The PDK used here is ASAP7 with modified .lib files: the timing, capacitance and power values were changed, while the .lef, .gds and wire RC files are unchanged. All results below are for the modified .lib, and differ from what the original PDK gives.

--- config.mk ---
export PLATFORM = asap7
export DESIGN_NAME = fetch_stage
export DESIGN_NICKNAME = d
export VERILOG_FILES = /design/src/rtl/fetch_stage.sv
export SDC_FILE = /design/constraint.sdc
export NUM_CORES = 1
export LEC_CHECK = 0
export ABC_AREA = 0
export BUFFER_PORTS_ARGS = -buffer_cell BUFx3_ASAP7_75t_R
export CAP_MARGIN = 20
export CORE_MARGIN = 2
export CORE_UTILIZATION = 50
export CORNER = WC
export CTS_BUF_LIST = BUFx4_ASAP7_75t_R BUFx8_ASAP7_75t_R BUFx16f_ASAP7_75t_R
export CTS_CLUSTER_DIAMETER = 5
export DETAILED_ROUTE_END_ITERATION = 7
export PLACE_DENSITY_LB_ADDON = 0.1
export SLEW_MARGIN = 20
export SYNTH_ARGS = -nofsm -noshare
export SYNTH_HDL_FRONTEND = slang
export SYNTH_SLANG_ARGS = --single-unit
export WC_NLDM_LIB_FILES = /design/modified/asap7sc7p5t_AO_RVT_SS_nldm_211120.lib /design/modified/asap7sc7p5t_INVBUF_RVT_SS_nldm_220122.lib /design/modified/asap7sc7p5t_OA_RVT_SS_nldm_211120.lib /design/modified/asap7sc7p5t_SIMPLE_RVT_SS_nldm_211120.lib /design/modified/asap7sc7p5t_SEQ_RVT_SS_nldm_220123.lib
--- constraint.sdc ---
# times in ps, capacitances in fF
create_clock -name clk -period 1800 [get_ports clk]
set_input_delay 180 -clock clk [delete_from_list [all_inputs] [get_ports clk]]
set_output_delay 180 -clock clk [all_outputs]
set_load 5 [all_outputs]
--- src/rtl/fetch_stage.sv ---
// fetch_stage: PC, instruction-memory req/ack sequencer and IF/ID register
// for the 5-stage MIPS core. A one-entry skid buffer keeps a word that
// returns while decode is stalled. Redirects that arrive while a request is
// outstanding are remembered and applied once the abandoned word comes back.
// Optional: define FETCH_PERF_EN to add saturating stall/redirect counters.
module fetch_stage #(
    parameter int                ADDR_W   = 32,
    parameter logic [ADDR_W-1:0] RESET_PC = '0
) (
    input  logic              clk,
    input  logic              rst,
    input  logic              stall,
    input  logic              redirect,
    input  logic [ADDR_W-1:0] redirect_pc,
    output logic              imem_req,
    output logic [ADDR_W-1:0] imem_addr,
    input  logic              imem_ack,
    input  logic [31:0]       imem_rdata,
    output logic [31:0]       if_id_instr,
    output logic [ADDR_W-1:0] if_id_pc4,
    output logic              if_id_valid,
    output logic [5:0]        op,
    output logic [5:0]        func,
    output logic              fetch_busy
`ifdef FETCH_PERF_EN
    ,
    output logic [15:0]       perf_stall_cnt,
    output logic [15:0]       perf_redirect_cnt
`endif
);

    localparam logic [ADDR_W-1:0] FOUR = ADDR_W'(4);

    typedef enum logic [1:0] {IDLE, REQ, HOLD} state_t;

    state_t            state;
    logic [ADDR_W-1:0] pc;
    logic [ADDR_W-1:0] pc4;
    logic [31:0]       skid_instr;
    logic [ADDR_W-1:0] skid_pc4;
    logic              pend_redir;
    logic [ADDR_W-1:0] pend_pc;
    logic              req_q;
    logic              drop;

    assign pc4        = pc + FOUR;
    // the word being acked belongs to a path that has already been abandoned
    assign drop       = redirect | pend_redir;

    assign imem_req   = req_q;
    assign imem_addr  = pc;
    assign op         = if_id_instr[31:26];
    assign func       = if_id_instr[5:0];
    assign fetch_busy = (state != IDLE);

    // Fetch FSM: PC, skid buffer, pending redirect and the IF/ID register
    always_ff @(posedge clk or posedge rst) begin
        if (rst) begin
            state       <= IDLE;
            req_q       <= 1'b0;
            pc          <= RESET_PC;
            skid_instr  <= '0;
            skid_pc4    <= '0;
            pend_redir  <= 1'b0;
            pend_pc     <= '0;
            if_id_instr <= '0;
            if_id_pc4   <= '0;
            if_id_valid <= 1'b0;
        end else begin
            case (state)
                IDLE: begin
                    state <= REQ;
                    req_q <= 1'b1;
                    if (redirect) begin
                        pc <= redirect_pc;
                    end
                end
                REQ: begin
                    if (imem_ack) begin
                        if (drop) begin
                            // returning word is stale: discard and jump
                            pc          <= redirect ? redirect_pc : pend_pc;
                            pend_redir  <= 1'b0;
                            if_id_instr <= '0;
                            if_id_pc4   <= '0;
                            if_id_valid <= 1'b0;
                        end else if (stall) begin
                            // decode can't take it yet: park it in the skid
                            skid_instr <= imem_rdata;
                            skid_pc4   <= pc4;
                            pc         <= pc4;
                            state      <= HOLD;
                            req_q      <= 1'b0;
                        end else begin
                            if_id_instr <= imem_rdata;
                            if_id_pc4   <= pc4;
                            if_id_valid <= 1'b1;
                            pc          <= pc4;
                        end
                    end else if (redirect) begin
                        // address must stay put until the ack; remember target
                        pend_redir  <= 1'b1;
                        pend_pc     <= redirect_pc;
                        if_id_instr <= '0;
                        if_id_pc4   <= '0;
                        if_id_valid <= 1'b0;
                    end else if (!stall) begin
                        if_id_instr <= '0;
                        if_id_pc4   <= '0;
                        if_id_valid <= 1'b0;
                    end
                end
                HOLD: begin
                    if (redirect) begin
                        pc          <= redirect_pc;
                        if_id_instr <= '0;
                        if_id_pc4   <= '0;
                        if_id_valid <= 1'b0;
                        state       <= REQ;
                        req_q       <= 1'b1;
                    end else if (!stall) begin
                        if_id_instr <= skid_instr;
                        if_id_pc4   <= skid_pc4;
                        if_id_valid <= 1'b1;
                        state       <= REQ;
                        req_q       <= 1'b1;
                    end
                end
                default: begin
                    state <= IDLE;
                    req_q <= 1'b0;
                end
            endcase
        end
    end

`ifdef FETCH_PERF_EN
    // Saturating counts of stall cycles and redirect cycles
    always_ff @(posedge clk or posedge rst) begin
        if (rst) begin
            perf_stall_cnt    <= '0;
            perf_redirect_cnt <= '0;
        end else begin
            if (stall && (perf_stall_cnt != 16'hFFFF)) begin
                perf_stall_cnt <= perf_stall_cnt + 16'd1;
            end
            if (redirect && (perf_redirect_cnt != 16'hFFFF)) begin
                perf_redirect_cnt <= perf_redirect_cnt + 16'd1;
            end
        end
    end
`endif

endmodule

--- asap7_excerpts/config.mk ---
# Some lines of asap7/config.mk
# The design's config.mk overrides what is set with ?=.
export DONT_USE_CELLS          = *x1p*_ASAP7* *xp*_ASAP7*
export DONT_USE_CELLS          += SDF* ICG*
export PLACE_DENSITY ?= 0.60
export MIN_ROUTING_LAYER       ?= M2
export MIN_CLK_ROUTING_LAYER   ?= M4
export MAX_ROUTING_LAYER       ?= M7
--- asap7_excerpts/tech.lef ---
# Some lines of asap7/lef/asap7_tech_1x_201209.lef
LAYER M2
  TYPE ROUTING ;
  DIRECTION HORIZONTAL ;
  WIDTH 0.018 ;
  PITCH 0.045 0.036 ;
END M2
LAYER M3
  TYPE ROUTING ;
  DIRECTION VERTICAL ;
  PITCH 0.036 ;
  WIDTH 0.018 ;
END M3
LAYER M4
  TYPE ROUTING ;
  DIRECTION HORIZONTAL ;
  PITCH 0.048 ;
  WIDTH 0.024 ;
END M4
LAYER M5
  TYPE ROUTING ;
  DIRECTION VERTICAL ;
  PITCH 0.048 ;
  WIDTH 0.024 ;
END M5
LAYER M6
  TYPE ROUTING ;
  DIRECTION HORIZONTAL ;
  PITCH 0.064 ;
  WIDTH 0.032 ;
END M6
LAYER M7
  TYPE ROUTING ;
  DIRECTION VERTICAL ;
  PITCH 0.064 ;
  WIDTH 0.032 ;
  TYPE ROUTING ;
  DIRECTION VERTICAL ;
END M7
# Some lines of asap7/lef/asap7sc7p5t_28_R_1x_220121a.lef
SITE asap7sc7p5t
  CLASS CORE ;
  SIZE 0.054 BY 0.270 ;
END asap7sc7p5t
--- asap7_excerpts/setRC.tcl ---
# Some lines of asap7/setRC.tcl
# kohm/um and fF/um, for estimates until the routed wires are extracted.
set_layer_rc -layer M2 -resistance 4.62311E-02 -capacitance 1.84542E-01
set_layer_rc -layer M3 -resistance 3.63251E-02 -capacitance 1.53955E-01
set_layer_rc -layer M4 -resistance 2.03083E-02 -capacitance 1.89434E-01
set_layer_rc -layer M5 -resistance 1.93005E-02 -capacitance 1.71593E-01
set_layer_rc -layer M6 -resistance 1.18619E-02 -capacitance 1.76146E-01
set_layer_rc -layer M7 -resistance 1.25311E-02 -capacitance 1.47030E-01
set_wire_rc -signal -resistance 3.23151E-02 -capacitance 1.73323E-01
set_wire_rc -clock -resistance 5.13971E-02 -capacitance 1.44549E-01
--- asap7_excerpts/modified/cells.lib ---
/* modified .lib: these are not the original PDK's values */
/* An excerpt, not the whole library; the values are the modified ones that the flow read. It holds,
   for a selection of cell families, the type with the most total area after synthesis of run 1. It
   also covers part of the worst setup path after synthesis of run 1. Delay tables are given for
   some arcs of that path, cut to the rows and columns near its slews and loads. Of an arc's
   conditions, only those that set its delay on the path are kept. The other tables are samples, cut
   to their first index points. All files have the units and conditions of the first. Other cells,
   attributes and tables are omitted. */
/* /design/modified/asap7sc7p5t_AO_RVT_SS_nldm_211120.lib (modified) */
library (asap7sc7p5t_AO_RVT_SS_nldm_211120) {
  delay_model : table_lookup;
  capacitive_load_unit (1,ff);
  leakage_power_unit : "1pW";
  time_unit : "1ps";
  voltage_unit : "1V";
  nom_voltage : 0.63;
  lu_table_template (delay_template_7x7_x1) {
    variable_1 : input_net_transition;
    variable_2 : total_output_net_capacitance;
  }
  power_lut_template (power_template_7x7_x1) {
    variable_1 : input_transition_time;
    variable_2 : total_output_net_capacitance;
  }
  cell (AO21x1_ASAP7_75t_R) {
    area : 0.08748;
    leakage_power () {
      value : 989.253;
    }
    pin (Y) {
      direction : output;
      function : "(A1 * A2) + (B)";
      timing () {
        related_pin : "B";
        timing_sense : positive_unate;
        timing_type : combinational;
        when : "(!A1 * A2)";
        cell_rise (delay_template_7x7_x1) {
          index_1 ("5, 10");
          index_2 ("0.72, 1.44");
          values ( \
            "11.7926, 14.7635", \
            "12.889, 15.8455" \
          );
        }
      }
      internal_power () {
        related_pin : "B";
        when : "(!A1 * !A2)";
        rise_power (power_template_7x7_x1) {
          index_1 ("5, 10, 20");
          index_2 ("0.72, 1.44, 2.88");
          values ( \
            "0.075962, 0.0784539, 0.0803583", \
            "0.0737616, 0.07635, 0.0784343", \
            "0.069716, 0.0720062, 0.0745994" \
          );
        }
      }
    }
    pin (A1) {
      direction : input;
      capacitance : 0.524796;
      rise_capacitance : 0.524796;
      fall_capacitance : 0.517201;
    }
    pin (A2) {
      direction : input;
      capacitance : 0.538817;
      rise_capacitance : 0.538574;
      fall_capacitance : 0.538817;
    }
    pin (B) {
      direction : input;
      capacitance : 0.539724;
      rise_capacitance : 0.535848;
      fall_capacitance : 0.539724;
    }
  }
}
/* /design/modified/asap7sc7p5t_INVBUF_RVT_SS_nldm_220122.lib (modified) */
library (asap7sc7p5t_INVBUF_RVT_SS_nldm_211120) {
  lu_table_template (delay_template_7x7_x1) {
    variable_1 : input_net_transition;
    variable_2 : total_output_net_capacitance;
  }
  power_lut_template (power_template_7x7_x1) {
    variable_1 : input_transition_time;
    variable_2 : total_output_net_capacitance;
  }
  cell (BUFx2_ASAP7_75t_R) {
    area : 0.0729;
    leakage_power () {
      value : 961.809;
    }
    pin (Y) {
      direction : output;
      function : "A";
    }
    pin (A) {
      direction : input;
      capacitance : 0.46598;
      rise_capacitance : 0.46598;
      fall_capacitance : 0.465865;
    }
  }
  cell (BUFx3_ASAP7_75t_R) {
    area : 0.08748;
    pin (Y) {
      direction : output;
      function : "A";
      timing () {
        related_pin : "A";
        timing_sense : positive_unate;
        timing_type : combinational;
        cell_rise (delay_template_7x7_x1) {
          index_1 ("5, 10, 20, 40");
          index_2 ("2.88, 5.76, 11.52");
          values ( \
            "20.3098, 25.6628, 35.7805", \
            "21.715, 27.0782, 37.2006", \
            "24.7017, 30.0575, 40.1764", \
            "30.1005, 35.4322, 45.5439" \
          );
        }
      }
    }
    pin (A) {
      direction : input;
      capacitance : 0.54069;
      rise_capacitance : 0.540644;
      fall_capacitance : 0.54069;
    }
  }
  cell (BUFx4f_ASAP7_75t_R) {
    area : 0.11664;
    pin (Y) {
      direction : output;
      function : "A";
      timing () {
        related_pin : "A";
        timing_sense : positive_unate;
        timing_type : combinational;
        cell_fall (delay_template_7x7_x1) {
          index_1 ("5, 10");
          index_2 ("5.76, 11.52");
          values ( \
            "24.5532, 30.8058", \
            "25.9083, 32.1595" \
          );
        }
      }
    }
    pin (A) {
      direction : input;
      capacitance : 0.872723;
      rise_capacitance : 0.872723;
      fall_capacitance : 0.871992;
    }
  }
  cell (BUFx6f_ASAP7_75t_R) {
    area : 0.1458;
    pin (Y) {
      direction : output;
      function : "A";
      timing () {
        related_pin : "A";
        timing_sense : positive_unate;
        timing_type : combinational;
        cell_rise (delay_template_7x7_x1) {
          index_1 ("10, 20");
          index_2 ("2.88, 5.76");
          values ( \
            "17.9483, 21.0302", \
            "20.8722, 23.8772" \
          );
        }
      }
    }
    pin (A) {
      direction : input;
      capacitance : 1.0297;
      rise_capacitance : 1.0297;
      fall_capacitance : 1.02858;
    }
  }
  cell (INVx1_ASAP7_75t_R) {
    area : 0.04374;
    leakage_power () {
      value : 551.583;
    }
    pin (Y) {
      direction : output;
      function : "!A";
      internal_power () {
        related_pin : "A";
        rise_power (power_template_7x7_x1) {
          index_1 ("5, 10, 20");
          index_2 ("0.72, 1.44, 2.88");
          values ( \
            "0.0508156, 0.0516, 0.0521577", \
            "0.0493629, 0.0504811, 0.0511384", \
            "0.0476985, 0.0484715, 0.0492953" \
          );
        }
      }
    }
    pin (A) {
      direction : input;
      capacitance : 0.682944;
      rise_capacitance : 0.682944;
      fall_capacitance : 0.682172;
    }
  }
  cell (INVx2_ASAP7_75t_R) {
    area : 0.05832;
    pin (Y) {
      direction : output;
      function : "!A";
      timing () {
        related_pin : "A";
        timing_sense : negative_unate;
        timing_type : combinational;
        cell_rise (delay_template_7x7_x1) {
          index_1 ("10, 20");
          index_2 ("1.44, 2.88, 5.76");
          values ( \
            "9.08302, 13.0315, 20.7375", \
            "11.9769, 16.0926, 23.795" \
          );
        }
      }
    }
    pin (A) {
      direction : input;
      capacitance : 1.30904;
      rise_capacitance : 1.30904;
      fall_capacitance : 1.30703;
    }
  }
}
/* /design/modified/asap7sc7p5t_OA_RVT_SS_nldm_211120.lib (modified) */
library (asap7sc7p5t_OA_RVT_SS_nldm_211120) {
  lu_table_template (delay_template_7x7_x1) {
    variable_1 : input_net_transition;
    variable_2 : total_output_net_capacitance;
  }
  cell (OA21x2_ASAP7_75t_R) {
    area : 0.10206;
    leakage_power () {
      value : 1722.02;
    }
    pin (Y) {
      direction : output;
      function : "(A1 * B) + (A2 * B)";
      timing () {
        related_pin : "A1";
        timing_sense : positive_unate;
        timing_type : combinational;
        cell_rise (delay_template_7x7_x1) {
          index_1 ("5, 10, 20");
          index_2 ("1.44, 2.88, 5.76");
          values ( \
            "17.2125, 20.5197, 26.2922", \
            "18.0852, 21.397, 27.1713", \
            "20.053, 23.349, 29.1277" \
          );
        }
      }
    }
    pin (A1) {
      direction : input;
      capacitance : 0.589956;
      rise_capacitance : 0.584581;
      fall_capacitance : 0.589956;
    }
    pin (A2) {
      direction : input;
      capacitance : 0.624363;
      rise_capacitance : 0.624363;
      fall_capacitance : 0.623467;
    }
    pin (B) {
      direction : input;
      capacitance : 0.611349;
      rise_capacitance : 0.611349;
      fall_capacitance : 0.604379;
    }
  }
}
/* /design/modified/asap7sc7p5t_SIMPLE_RVT_SS_nldm_211120.lib (modified) */
library (asap7sc7p5t_SIMPLE_RVT_SS_nldm_211120) {
  lu_table_template (delay_template_7x7_x1) {
    variable_1 : input_net_transition;
    variable_2 : total_output_net_capacitance;
  }
  cell (AND2x2_ASAP7_75t_R) {
    area : 0.08748;
    leakage_power () {
      value : 2439.14;
    }
    pin (Y) {
      direction : output;
      function : "(A * B)";
      timing () {
        related_pin : "A";
        timing_sense : positive_unate;
        timing_type : combinational;
        cell_rise (delay_template_7x7_x1) {
          index_1 ("10, 20, 40");
          index_2 ("1.44, 2.88");
          values ( \
            "22.6171, 26.9323", \
            "24.6104, 28.9122", \
            "28.3105, 32.5589" \
          );
        }
      }
    }
    pin (A) {
      direction : input;
      capacitance : 0.460921;
      rise_capacitance : 0.460921;
      fall_capacitance : 0.450269;
    }
    pin (B) {
      direction : input;
      capacitance : 0.5051;
      rise_capacitance : 0.504585;
      fall_capacitance : 0.5051;
    }
  }
  cell (NAND2x1_ASAP7_75t_R) {
    area : 0.08748;
    leakage_power () {
      value : 907.711;
    }
    pin (Y) {
      direction : output;
      function : "(!A) + (!B)";
      timing () {
        related_pin : "A";
        timing_sense : negative_unate;
        timing_type : combinational;
        cell_rise (delay_template_7x7_x1) {
          index_1 ("5, 10, 20");
          index_2 ("0.72, 1.44, 2.88");
          values ( \
            "8.45387, 11.1345, 16.3827", \
            "9.38246, 12.0861, 17.3561", \
            "11.3804, 14.0676, 19.3379" \
          );
        }
      }
    }
    pin (A) {
      direction : input;
      capacitance : 0.952646;
      rise_capacitance : 0.952646;
      fall_capacitance : 0.919193;
    }
    pin (B) {
      direction : input;
      capacitance : 0.952177;
      rise_capacitance : 0.952083;
      fall_capacitance : 0.952177;
    }
  }
  cell (NOR2x1_ASAP7_75t_R) {
    area : 0.08748;
    leakage_power () {
      value : 987.347;
    }
    pin (Y) {
      direction : output;
      function : "(!A * !B)";
      timing () {
        related_pin : "A";
        timing_sense : negative_unate;
        timing_type : combinational;
        cell_rise (delay_template_7x7_x1) {
          index_1 ("5, 10");
          index_2 ("0.72, 1.44, 2.88");
          values ( \
            "11.4347, 15.2477, 22.7907", \
            "12.773, 16.6143, 24.1883" \
          );
        }
      }
    }
    pin (A) {
      direction : input;
      capacitance : 1.21286;
      rise_capacitance : 1.17789;
      fall_capacitance : 1.21286;
    }
    pin (B) {
      direction : input;
      capacitance : 1.23279;
      rise_capacitance : 1.23279;
      fall_capacitance : 1.23057;
    }
  }
  cell (OR2x2_ASAP7_75t_R) {
    area : 0.08748;
    leakage_power () {
      value : 1743.62;
    }
    pin (Y) {
      direction : output;
      function : "(A) + (B)";
      timing () {
        related_pin : "A";
        timing_sense : positive_unate;
        timing_type : combinational;
        cell_rise (delay_template_7x7_x1) {
          index_1 ("5, 10, 20");
          index_2 ("1.44, 2.88");
          values ( \
            "15.3727, 18.4997", \
            "16.4824, 19.6064", \
            "18.5851, 21.701" \
          );
        }
      }
    }
    pin (A) {
      direction : input;
      capacitance : 0.55345;
      rise_capacitance : 0.543632;
      fall_capacitance : 0.55345;
    }
    pin (B) {
      direction : input;
      capacitance : 0.569581;
      rise_capacitance : 0.569581;
      fall_capacitance : 0.568404;
    }
  }
  cell (TIEHIx1_ASAP7_75t_R) {
    area : 0.04374;
    leakage_power () {
      value : 0.925386;
    }
    pin (H) {
      direction : output;
      function : "1";
    }
  }
  cell (XNOR2x2_ASAP7_75t_R) {
    area : 0.16038;
    leakage_power () {
      value : 1705.58;
    }
    pin (Y) {
      direction : output;
      function : "(A * B) + (!A * !B)";
      timing () {
        related_pin : "A";
        timing_sense : positive_unate;
        timing_type : combinational;
        when : "B";
        cell_rise (delay_template_7x7_x1) {
          index_1 ("5, 10");
          index_2 ("1.44, 2.88, 5.76");
          values ( \
            "19.9801, 23.6674, 30.0384", \
            "20.8092, 24.4979, 30.8696" \
          );
        }
      }
    }
    pin (A) {
      direction : input;
      capacitance : 0.893169;
      rise_capacitance : 0.892363;
      fall_capacitance : 0.893169;
    }
    pin (B) {
      direction : input;
      capacitance : 0.850203;
      rise_capacitance : 0.850203;
      fall_capacitance : 0.765912;
    }
  }
}
/* /design/modified/asap7sc7p5t_SEQ_RVT_SS_nldm_220123.lib (modified) */
library (asap7sc7p5t_SEQ_RVT_SS_nldm_220123) {
  lu_table_template (delay_template_7x7) {
    variable_1 : input_net_transition;
    variable_2 : total_output_net_capacitance;
  }
  power_lut_template (passive_power_template_7x1) {
    variable_1 : input_transition_time;
  }
  cell (DFFASRHQNx1_ASAP7_75t_R) {
    area : 0.37908;
    leakage_power () {
      value : 2923.2;
    }
    pin (QN) {
      direction : output;
      function : "IQN";
      timing () {
        related_pin : "CLK";
        timing_sense : non_unate;
        timing_type : rising_edge;
        cell_rise (delay_template_7x7) {
          index_1 ("5, 10, 20");
          index_2 ("0.72, 1.44");
          values ( \
            "40.722, 45.1126", \
            "41.7167, 46.1152", \
            "43.7246, 48.1273" \
          );
        }
      }
    }
    pin (CLK) {
      direction : input;
      capacitance : 0.425302;
      rise_capacitance : 0.425302;
      fall_capacitance : 0.424728;
      internal_power () {
        when : "(!D * !RESETN * !SETN * !QN)";
        rise_power (passive_power_template_7x1) {
          index_1 ("5, 10");
          values ( \
            "0.112502, 0.111669" \
          );
        }
      }
    }
    pin (D) {
      direction : input;
      capacitance : 0.517255;
      rise_capacitance : 0.517255;
      fall_capacitance : 0.511259;
    }
    pin (RESETN) {
      direction : input;
      capacitance : 0.689944;
      rise_capacitance : 0.689944;
      fall_capacitance : 0.687045;
    }
    pin (SETN) {
      direction : input;
      capacitance : 1.00588;
      rise_capacitance : 1.00588;
      fall_capacitance : 1.00538;
    }
    ff (IQN,IQNN) {
      clear : "!SETN";
      clocked_on : "CLK";
      next_state : "!D";
      preset : "!RESETN";
    }
  }
}
# results with the modified .lib
### Cells and area after synthesis of run 1, for the excerpt's cell types

Instances and area:

| library cell | number | area (um^2) |
|---|---|---|
| DFFASRHQNx1 | 196 | 74.300 |
| AO21x1 | 126 | 11.022 |
| INVx1 | 176 | 7.698 |
| NOR2x1 | 70 | 6.124 |
| AND2x2 | 67 | 5.861 |
| BUFx2 | 73 | 5.322 |
| OA21x2 | 49 | 5.001 |
| NAND2x1 | 35 | 3.062 |
| OR2x2 | 35 | 3.062 |
| XNOR2x2 | 16 | 2.566 |
| BUFx6f | 9 | 1.312 |
| BUFx3 | 13 | 1.137 |
| BUFx4f | 2 | 0.233 |
| INVx2 | 3 | 0.175 |
| TIEHIx1 | 1 | 0.044 |
| other types (25) | 229 | 27.148 |
| all cells | 1100 | 154.067 |

### Cell delays on the worst setup path before layout of run 1

OpenSTA, ideal clock, no wires.

| launch | value |
|---|---|
| kind | input to register |
| input arrival | 180.0 ps |

Arcs:

| library cell | timing arc | edge in and out | input transition (ps) | output load (fF) | cell delay (ps) | output arrival (ps) |
|---|---|---|---|---|---|---|
| BUFx4f | A -> Y | fall -> fall | 0.0 | 6.78 | 24.3 | 204.3 |
| INVx2 | A -> Y | fall -> rise | 19.3 | 3.00 | 16.2 | 220.5 |
| AND3x1 | C -> Y | rise -> rise | 21.2 | 0.54 | 27.5 | 248.0 |
| BUFx3 | A -> Y | rise -> rise | 13.6 | 4.65 | 26.1 | 274.1 |
| AND3x1 | C -> Y | rise -> rise | 22.7 | 1.03 | 30.8 | 304.9 |
| BUFx6f | A -> Y | rise -> rise | 18.5 | 4.93 | 22.6 | 327.5 |
| BUFx3 | A -> Y | rise -> rise | 14.4 | 4.61 | 26.3 | 353.7 |
| AND2x2 | A -> Y | rise -> rise | 22.5 | 0.54 | 22.4 | 376.1 |
| AO21x1 | B -> Y | rise -> rise | 9.6 | 0.52 | 12.0 | 388.1 |

| end of the path | value |
|---|---|
| data arrival time | 388.1 ps |
| data required time | 1782.3 ps |
| setup slack | 1394.2 ps |

# results with the modified .lib
==> results.md, run 1 <==
* Crit path DAT at 274 ps
* Static Leakage at 1290 nW
* Maxcap violations at 0
* Nets at 1477
* Utilization after layout at 60.2%
* Clock Tree Root: BUFx4
* Switching Share at 43.3%
* Via/cell ratio at 7.10
* Post_cts resized at 0
* CP endpoint kind: output pin
* Starting Density at 51.0%
* Worst-case reg-to-reg path depth at 5
* Initial DRC count at 341
* F_max at 2.20 GHz
* Worst slew pin tran at 232 ps
* Vias in the first global route at 9605
* Post-CTS Hold Buffers at 0
* Crit share post-route at 25.2%
* Startpoint Class: register
* Post-synth top area share at 48.2%
* Die Y at 21.6 microns
* M2 wire length at 1420 microns
* M3 WL at 1600 microns
* Yosys Warn Count at 1
* WHS Path Cells at 1
* I/O Buffers at 179
* Setup TNS at 0 ps
* Sink Count at 196
* DRC at 0
* Sequential Power Share at 28.3%
* Routability congestion estimate at 0.550
* Dominant cells by area after synthesis: DFFASRHQNx1 48%, AO21x1 7.2%, INVx1 5.0%
* Yosys top cell by area: DFFASRHQNx1
* Clock buffer count from CTS at 17
* Via count at 11000
* Setup bufs post-CTS at 0
* Clk pwr share at 32.9%
* RR Startpoint: pend_redir
* Worst slew margin at 27.6%
* Hold worst-path end: if_id_valid
* Synth Instances at 1100
* Sw Pwr at 0.127 mW
* Routed wl M4 at 418 microns
* Distinct cells, synth at 40
* Pins over their slew limit at 0
* First-pass GRT wire length at 5390 microns
* CTS max path bufs at 2
* Max VDD drop at 0.000730 V
* Global Route Usage Sum at 9.02%
* Final Hold Fails at 0
* Syn Area/Cell at 0.140 sq um
* Layout area overhead at 18.0%
* Later-pin clock latency in the skew report at 121 ps
* Power Density at 1610 mW/mm^2
* Ys async rst share at 100%
* DRT Wirelength at 3540 microns
* DIE AREA at 465 sq um
* H-tree levels at 4
* Fraction of layout cells with a size suffix above 1 at 29.3%
* Int Power at 0.165 mW
* Setup Viol. Count Final at 0
* Sequential share of the synthesized area at 48.2%
* Clock transition at path regs at 17 ps
* Reg2Reg Setup Slack at 1357 ps
* # diodes at 0
* Die W at 21.6 microns
* HP Class: reg -> reg
* Most used flip-flop cell after synthesis: DFFASRHQNx1
* Status: finished clean
* Worst setup path category: reg -> out
* Critical path required time at 1620 ps
* TritonCTS clock tree: done
* Yosys reg bits at 196
* Largest net degree at the start of global routing at 95
* Boundary pin count at 180
* Wire per inst at 2.29 microns
* RSZ-0062 raised after global routing: no
* Core Rows at 64
* Synthesized cell area at 154 sq um
* Comb power frac at 38.8%
* Detail Route Antenna Nets at 0
* R2R Path End: skid_instr[6]
* Post-detail-place hpwl at 2470 microns
* Drt first pass iters at 4
* Core ar. at 302 sq um
* Tmin final at 454 ps
* HP Start: if_id_valid
* Crit-path max FO at 11
* Worst-case clock skew at 9.69 ps
* Grt ovf at 0
kinds of logic after synthesis:
logic type	share of synthesized area (%)
XOR/XNOR	2.57
other	0.0284
flip-flops	48.2
AND/OR/NAND/NOR	17.7
AO/OA/AOI/OAI	20.9
buffers and inverters	10.5
per-stage QoR:
stage / area, sq um / std cells / worst slack (ps) / hold WS [ps] / total power [mW]
3_3_place_gp: 175 / 1515 / 1277 / 43.9 / 0.196
6_report: 182 / 1549 / 1346 / 43.5 / 0.293
4_1_cts: 182 / 1549 / 1345 / 43.9 / 0.295
2_1_floorplan: 163 / 1295 / 877 / 42.2 / 0.173
3_5_place_dp: 175 / 1517 / 1273 / 44.0 / 0.198
5_1_grt: 182 / 1549 / 1335 / 45.2 / 0.305
cells in the mapped netlist (4+ instances only):
library cell	number
DFFASRHQNx1	196
INVx1	176
AO21x1	126
BUFx2	73
NOR2x1	70
AND2x2	67
OA21x2	49
AO32x1	42
AND3x1	38
NAND2x1	35
OR2x2	35
AO221x1	31
OR3x1	23
XNOR2x2	16
BUFx3	13
AOI21x1	11
OAI22x1	10
BUFx6f	9
OAI21x1	9
AO22x1	8
OR4x1	8
XNOR2x1	8
OR4x2	7
AND4x1	5
OA211x2	5
OR5x1	5
AOI22x1	4
final cells by class:
type | count | area (sq um)
clock buffer | 20 | 5.61
inverter | 180 | 7.99
tap | 128 | 3.73
clock inverter | 12 | 1.08
tie | 196 | 8.57
fill | 1701 | 120
timing repair buffer | 192 | 17.1
multi-input combinational | 625 | 63.5
sequential | 196 | 74.3
routing by layer:
| layer | share of wire, % | up-vias | track usage [%] |
|---|---|---|---|
| M6 | 0 | 0 | 0 |
| M5 | 2.8 | 0 | 1.90 |
| M3 | 45 | 751 | 16.6 |
| M7 | 0 | - | 0 |
| M1 | - | 4048 | - |
| M2 | 40 | 6097 | 22.4 |
| M4 | 12 | 103 | 3.51 |
cells in the final DEF, fill, tap and decap left out, drive strengths merged, types with 4 or more instances in the layout:
| cell | instances |
|---|---|
| AO32 | 42 |
| OAI22 | 10 |
| OA211 | 5 |
| OAI21 | 9 |
| INV | 192 |
| NAND2 | 35 |
| OR2 | 35 |
| OR4 | 15 |
| DFFASRHQN | 196 |
| OA21 | 49 |
| XNOR2 | 24 |
| OR5 | 8 |
| AO21 | 126 |
| AND3 | 38 |
| OR3 | 24 |
| AND4 | 5 |
| AOI21 | 11 |
| BUF | 212 |
| AO221 | 33 |
| AND2 | 68 |
| AO22 | 8 |
| TIEHI | 196 |
| NOR2 | 70 |
| AOI22 | 4 |
power groups by stage:
stage	Sequential [mW]	Clock, mW	Combinational [mW]
after floorplan	0.0791	0	0.0941
after global placement	0.0835	0	0.113
after detailed placement	0.0835	0	0.114
after CTS	0.0830	0.0976	0.115
after global routing	0.0846	0.100	0.120
final	0.0830	0.0963	0.114
worst max-delay path, cell delays in order (launching register included):
cell         delay, ps
DFFASRHQNx1         80
INVx2               37
BUFx3               36
worst max-delay path by stage:
stage / start / end / cells after the start
final: imem_req / imem_req / 2
after global routing: imem_req / imem_req / 2
after CTS: imem_req / imem_req / 2
after detailed placement: redirect / skid_pc4[15] / 8
after global placement: redirect / skid_pc4[15] / 8
after floorplan: rst / if_id_instr[0] / 1
state kept, by name, indices dropped and copies added (netlist names):
signal and count:
if_id_pc4 32, skid_pc4 32, pend_redir 1, if_id_valid 1, skid_instr 32, pend_pc 32, imem_addr 32, if_id_instr 32
imem_req 1, state 1
(Power assumes the default switching activity.)
==> run 2: changes to the inputs <==
==> constraint.sdc (replaced) <==
# times in ps, capacitances in fF
create_clock -name clk -period 470 [get_ports clk]
set_input_delay 47 -clock clk [delete_from_list [all_inputs] [get_ports clk]]
set_output_delay 47 -clock clk [all_outputs]
set_load 5 [all_outputs]
# results with the modified .lib
==> run 2 against run 1 <==
  * Sequential power increased to 3.8 times the previous value
  * Routed wire length up 5.3%
  * Final cell count increased by 12%
  * Utilization up 5.1 points
  * First-iteration DRC count rose by 28%
  * Flip-flop and latch count did not move
  * Clock skew grew 1.1 ps
  * Sequential share of layout area shrank 3.2 points
  * Critical path depth grew 5
  * Critical path type is now reg -> reg
  * Largest cell class unchanged
==> results.md, run 2 (synthesis gave the netlist of run 1 again) <==
* Worst-case clock skew at 10.8 ps
* Nets at 1664
* Utilization after layout at 65.2%
* Clock Tree Root: BUFx4
* Routability congestion estimate at 0.566
* Boundary pin count at 180
* Sink Count at 196
* CP top delay family: simple AND/OR/NAND/NOR gates
* Core ar. at 302 sq um
* Largest stage delay on the critical path at 90 ps
* Initial DRC count at 436
* Worst slew margin at 45.8%
* Tmin final at 379 ps
* HP Class: in -> reg
* Global Route Usage Sum at 9.57%
* Crit-path max FO at 27
* CP endpoint kind: register
* Setup Viol. Count Final at 0
* Static Leakage at 1410 nW
* I/O Buffers at 179
* Setup TNS at 0 ps
* Commonest non-fill, non-tap cells in the layout: 196 x DFFASRHQNx1, 196 x TIEHIx1, 195 x BUFx3
* Filler Cell Count at 1703
* Grt ovf at 0
* Power Density at 6000 mW/mm^2
* Max VDD drop at 0.00308 V
* Detail Route Antenna Nets at 0
* DRT Wirelength at 3730 microns
* First-pass GRT wire length at 5760 microns
* Die W at 21.6 microns
* Via count at 11900
* Maxcap violations at 0
* RSZ-0062 raised after global routing: no
* Clock buffer count from CTS at 17
* Setup bufs post-CTS at 0
* # diodes at 0
* Crit path DAT at 490 ps
* Final Hold Fails at 0
* Die Y at 21.6 microns
* Crit-path cells: INVx2 -> AND3x1 -> AND2x2 -> BUFx6f -> NOR2x1 -> AO21x1 -> BUFx2
* Worst setup path category: reg -> reg
* Critical path required time at 581 ps
* DRC at 0
* Drt first pass iters at 4
* Core Rows at 64
* Status: finished clean
* Post-detail-place hpwl at 2570 microns
* DIE AREA at 465 sq um
* Via/cell ratio at 6.87
* Crit-path slowest cell: AND2x2
* F_max at 2.64 GHz
* Multi-input logic area at 63.5 sq um
* Starting Density at 51.0%
* Post_cts resized at 0
* Vias in the first global route at 10500
* Clock transition at path regs at 20 ps
* WP buf/inv at 3
* Layout area overhead at 28.0%
* Post-CTS Hold Buffers at 167
* Fraction of layout cells with a size suffix above 1 at 37.6%
* H-tree levels at 4
* Largest net degree at the start of global routing at 97
* Worst slew pin tran at 173 ps
* Pins over their slew limit at 0
* TritonCTS clock tree: done
* Area taken by flip-flops and latches at 74.3 sq um
* Later-pin clock latency in the skew report at 122 ps
* Startpoint Class: register
* Crit share post-route at 80.7%
* CTS max path bufs at 2
* Wire per inst at 2.15 microns
==> run 2: cell count changes in the layout (fill, tap and decap cells not counted), sizes merged <==
cell and delta:
BUF +188, CKINVDC +1, INV -2
==> run 2: power by group <==
group	total, mW	leakage [nW]	switching (mW)	internal, mW
clock	0.397	83.3	0.164	0.232
sequential	0.316	323	0.0755	0.240
combinational	0.470	1000	0.262	0.207
==> run 2: tightest hold or removal path, stage by stage <==
cell and delay [ps]:
BUFx2 18, BUFx3 21, INVx1 9, OA21x2 17
OAI21x1 5, AO22x1 17
==> run 2: metal layers <==
layer  up-vias  routed length, microns  track usage (%)
M1        4424                       -                -
M2        6625                    1460             23.6
M3         769                    1750             18.4
M4         102                     425             3.01
M5           0                      87             1.85
M6           0                       0                0
M7           -                       0                0
==> run 2: final timing paths <==
path	to	slack (ps)	cells after the start	from
hold / removal	imem_addr[29]	3	6	redirect_pc[29]
setup reg to reg	pend_pc[26]	91	7	imem_req
hold reg to reg	if_id_pc4[12]	45	1	if_id_pc4[12]
min in group asynchronous	if_id_instr[18]	10	5	rst
setup / recovery	pend_pc[26]	91	7	imem_req
max in group asynchronous	imem_addr[27]	314	7	rst
==> run 2: final cells by class <==
type / instances / area share (%)
flip-flops and latches: 196 / 37.7
multi-input cells: 625 / 32.2
repair buffers: 379 / 16.0
tie cells: 196 / 4.35
inverters: 180 / 4.07
clock buffers: 21 / 3.16
well taps: 128 / 1.89
clock inverters: 11 / 0.651
==> run 2: stage by stage <==
step	worst slack [ps]	hold slack, ps	power [mW]	cells	area [sq um]
2_1_floorplan	58.4	42.2	0.659	1295	163
3_3_place_gp	128	43.9	0.754	1528	176
3_5_place_dp	125	44.4	0.758	1528	176
4_1_cts	96.8	0.706	1.19	1727	196
5_1_grt	78.8	0.157	1.23	1736	197
6_report	90.9	3.19	1.18	1736	197
==> run 3: changes to the inputs <==
==> constraint.sdc (replaced) <==
# times in ps, capacitances in fF
create_clock -name clk -period 374 [get_ports clk]
set_input_delay 37.4 -clock clk [delete_from_list [all_inputs] [get_ports clk]]
set_output_delay 37.4 -clock clk [all_outputs]
set_load 5 [all_outputs]
# results with the modified .lib
==> run 3 against run 2 <==
  * Critical path type unchanged
  * Global-route usage up 0.45 points
  * Hold slack better by 1.8 ps
  * Total power up 28%
  * Die area unchanged
==> results.md, run 3 (synthesis gave the netlist of run 1 again) <==
* Later-pin clock latency in the skew report at 121 ps
* Fraction of layout cells with a size suffix above 1 at 40.4%
* Initial DRC count at 356
* Wire per inst at 2.12 microns
* M2 wire length at 1460 microns
* Crit-path slowest cell: DFFASRHQNx1
* Core ar. at 302 sq um
* Max VDD drop at 0.00386 V
* Power Density at 7470 mW/mm^2
* Nets at 1741
* Final hold slack at 5.03 ps
* Maxcap violations at 0
* Global Route Usage Sum at 10.0%
* Routability congestion estimate at 0.572
* HP Class: in -> reg
* Layout Cells excl Fill at 1812
* Vias in the first global route at 11200
* Worst setup path category: reg -> reg
* DIE AREA at 465 sq um
* Final Power at 1.51 mW
* TritonCTS clock tree: done
* # diodes at 0
* First-pass GRT wire length at 6030 microns
* Post-detail-place hpwl at 2650 microns
* Worst slew margin at 33.7%
* Clock Tree Root: BUFx4
* Highest routed layer: M5
* Crit-path max FO at 17
* DP Cell Count at 1543
* Crit-path cells: OR5x1 -> OR3x2 -> OR5x2 -> XNOR2x1 -> AO221x1
* Startpoint Class: register
* Final Hold Fails at 0
* Setup TNS at 0 ps
* Status: finished clean
* Via count at 12200
* DRC at 0
* Detail Route Antenna Nets at 0
* Tmin final at 311 ps
* Layout area overhead at 31.6%
* Most common cell after layout, fill and taps aside: BUFx2
* Setup Viol. Count Final at 0
* Static Leakage at 1460 nW
* Worst-case clock skew at 9.67 ps
* Post_cts resized at 0
* Commonest non-fill, non-tap cells in the layout: 238 x BUFx2, 208 x BUFx3, 196 x DFFASRHQNx1, 196 x TIEHIx1, 175 x INVx1
* Crit path DAT at 408 ps
* F_max at 3.22 GHz
* RSZ-0062 raised after global routing: no
* I/O Buffers at 179
* H-tree levels at 4
* Post-CTS Hold Buffers at 238
* Via/cell ratio at 6.74
* Die Y at 21.6 microns
* Worst slew pin tran at 212 ps
* Filler Cell Count at 1655
* Largest stage delay on the critical path at 71 ps
* Clock buffer count from CTS at 17
* Largest net degree at the start of global routing at 77
* Die W at 21.6 microns
* DRT Wirelength at 3840 microns
* Drt first pass iters at 4
* Grt ovf at 0
* CTS max path bufs at 2
* Crit share post-route at 83.0%
* CP endpoint kind: register
* Core Rows at 64
* WP buf/inv at 0
* CP top delay family: simple AND/OR/NAND/NOR gates
* Setup bufs post-CTS at 0
* Critical path required time at 471 ps
* Boundary pin count at 180
* Sink Count at 196
* Clock transition at path regs at 18 ps
* Pins over their slew limit at 0
* Routed wl M4 at 440 microns
* M3 WL at 1840 microns
* Starting Density at 51.0%
run 3: cell count changes in the layout (fill, tap and decap cells not counted), sizes merged:
| cell | previous run | this run |
|---|---|---|
| BUF | 400 | 481 |
| CKINVDC | 1 | 0 |
| INV | 190 | 186 |
run 3: tightest hold or removal path, delay by kind of cell:
kind,cells,cell delay (ps)
compound gates,1,17
buf+inv,4,81
run 3: metrics by stage:
step	worst slack (ps)	area [sq um]	utilization [%]
global route	54.8	203	67.0
detailed placement	72.3	178	58.8
global placement	77.3	178	58.8
CTS	65.1	203	67.0
floorplan	97.8	163	-
finish	63.4	203	67.0
run 3: where the power goes:
| part | leakage [nW] | internal [mW] | switching (mW) | total (mW) |
|---|---|---|---|---|
| combinational | 1050 | 0.269 | 0.335 | 0.605 |
| clock | 83.8 | 0.320 | 0.192 | 0.512 |
| sequential | 323 | 0.302 | 0.0941 | 0.397 |
run 3: layout make-up:
| cell class | instances | area, sq um | area share [%] |
|---|---|---|---|
| Clock buffer | 25 | 7.00 | 3.45 |
| Clock inverter | 6 | 0.539 | 0.266 |
| Inverter | 180 | 8.03 | 3.96 |
| Multi-Input combinational cell | 625 | 63.5 | 31.3 |
| Sequential cell | 196 | 74.3 | 36.7 |
| Tap cell | 128 | 3.73 | 1.84 |
| Tie cell | 196 | 8.57 | 4.23 |
| Timing Repair Buffer | 456 | 37.0 | 18.3 |
run 3: path summary, 6_finish.rpt:
| kind | from | endpoint | slack, ps | cells after the start |
|---|---|---|---|---|
| worst min register to register | if_id_pc4[16] | if_id_pc4[16] | 44 | 1 |
| max in group asynchronous | rst | skid_pc4[17] | 215 | 5 |
| worst max-delay path | imem_addr[2] | imem_addr[22] | 63 | 5 |
| worst min-delay path | redirect_pc[21] | pend_pc[21] | 5 | 5 |
| min in group asynchronous | rst | if_id_instr[4] | 6 | 4 |
| worst max register to register | imem_addr[2] | imem_addr[22] | 63 | 5 |
run 3: metal layers:
metal  track usage (%)  vias to the layer above
M1                   -                     4576
M2                23.7                     6670
M3                20.0                      848
M4                3.36                      125
M5                1.97                        0
M6                   0                        0
M7                   0                        -
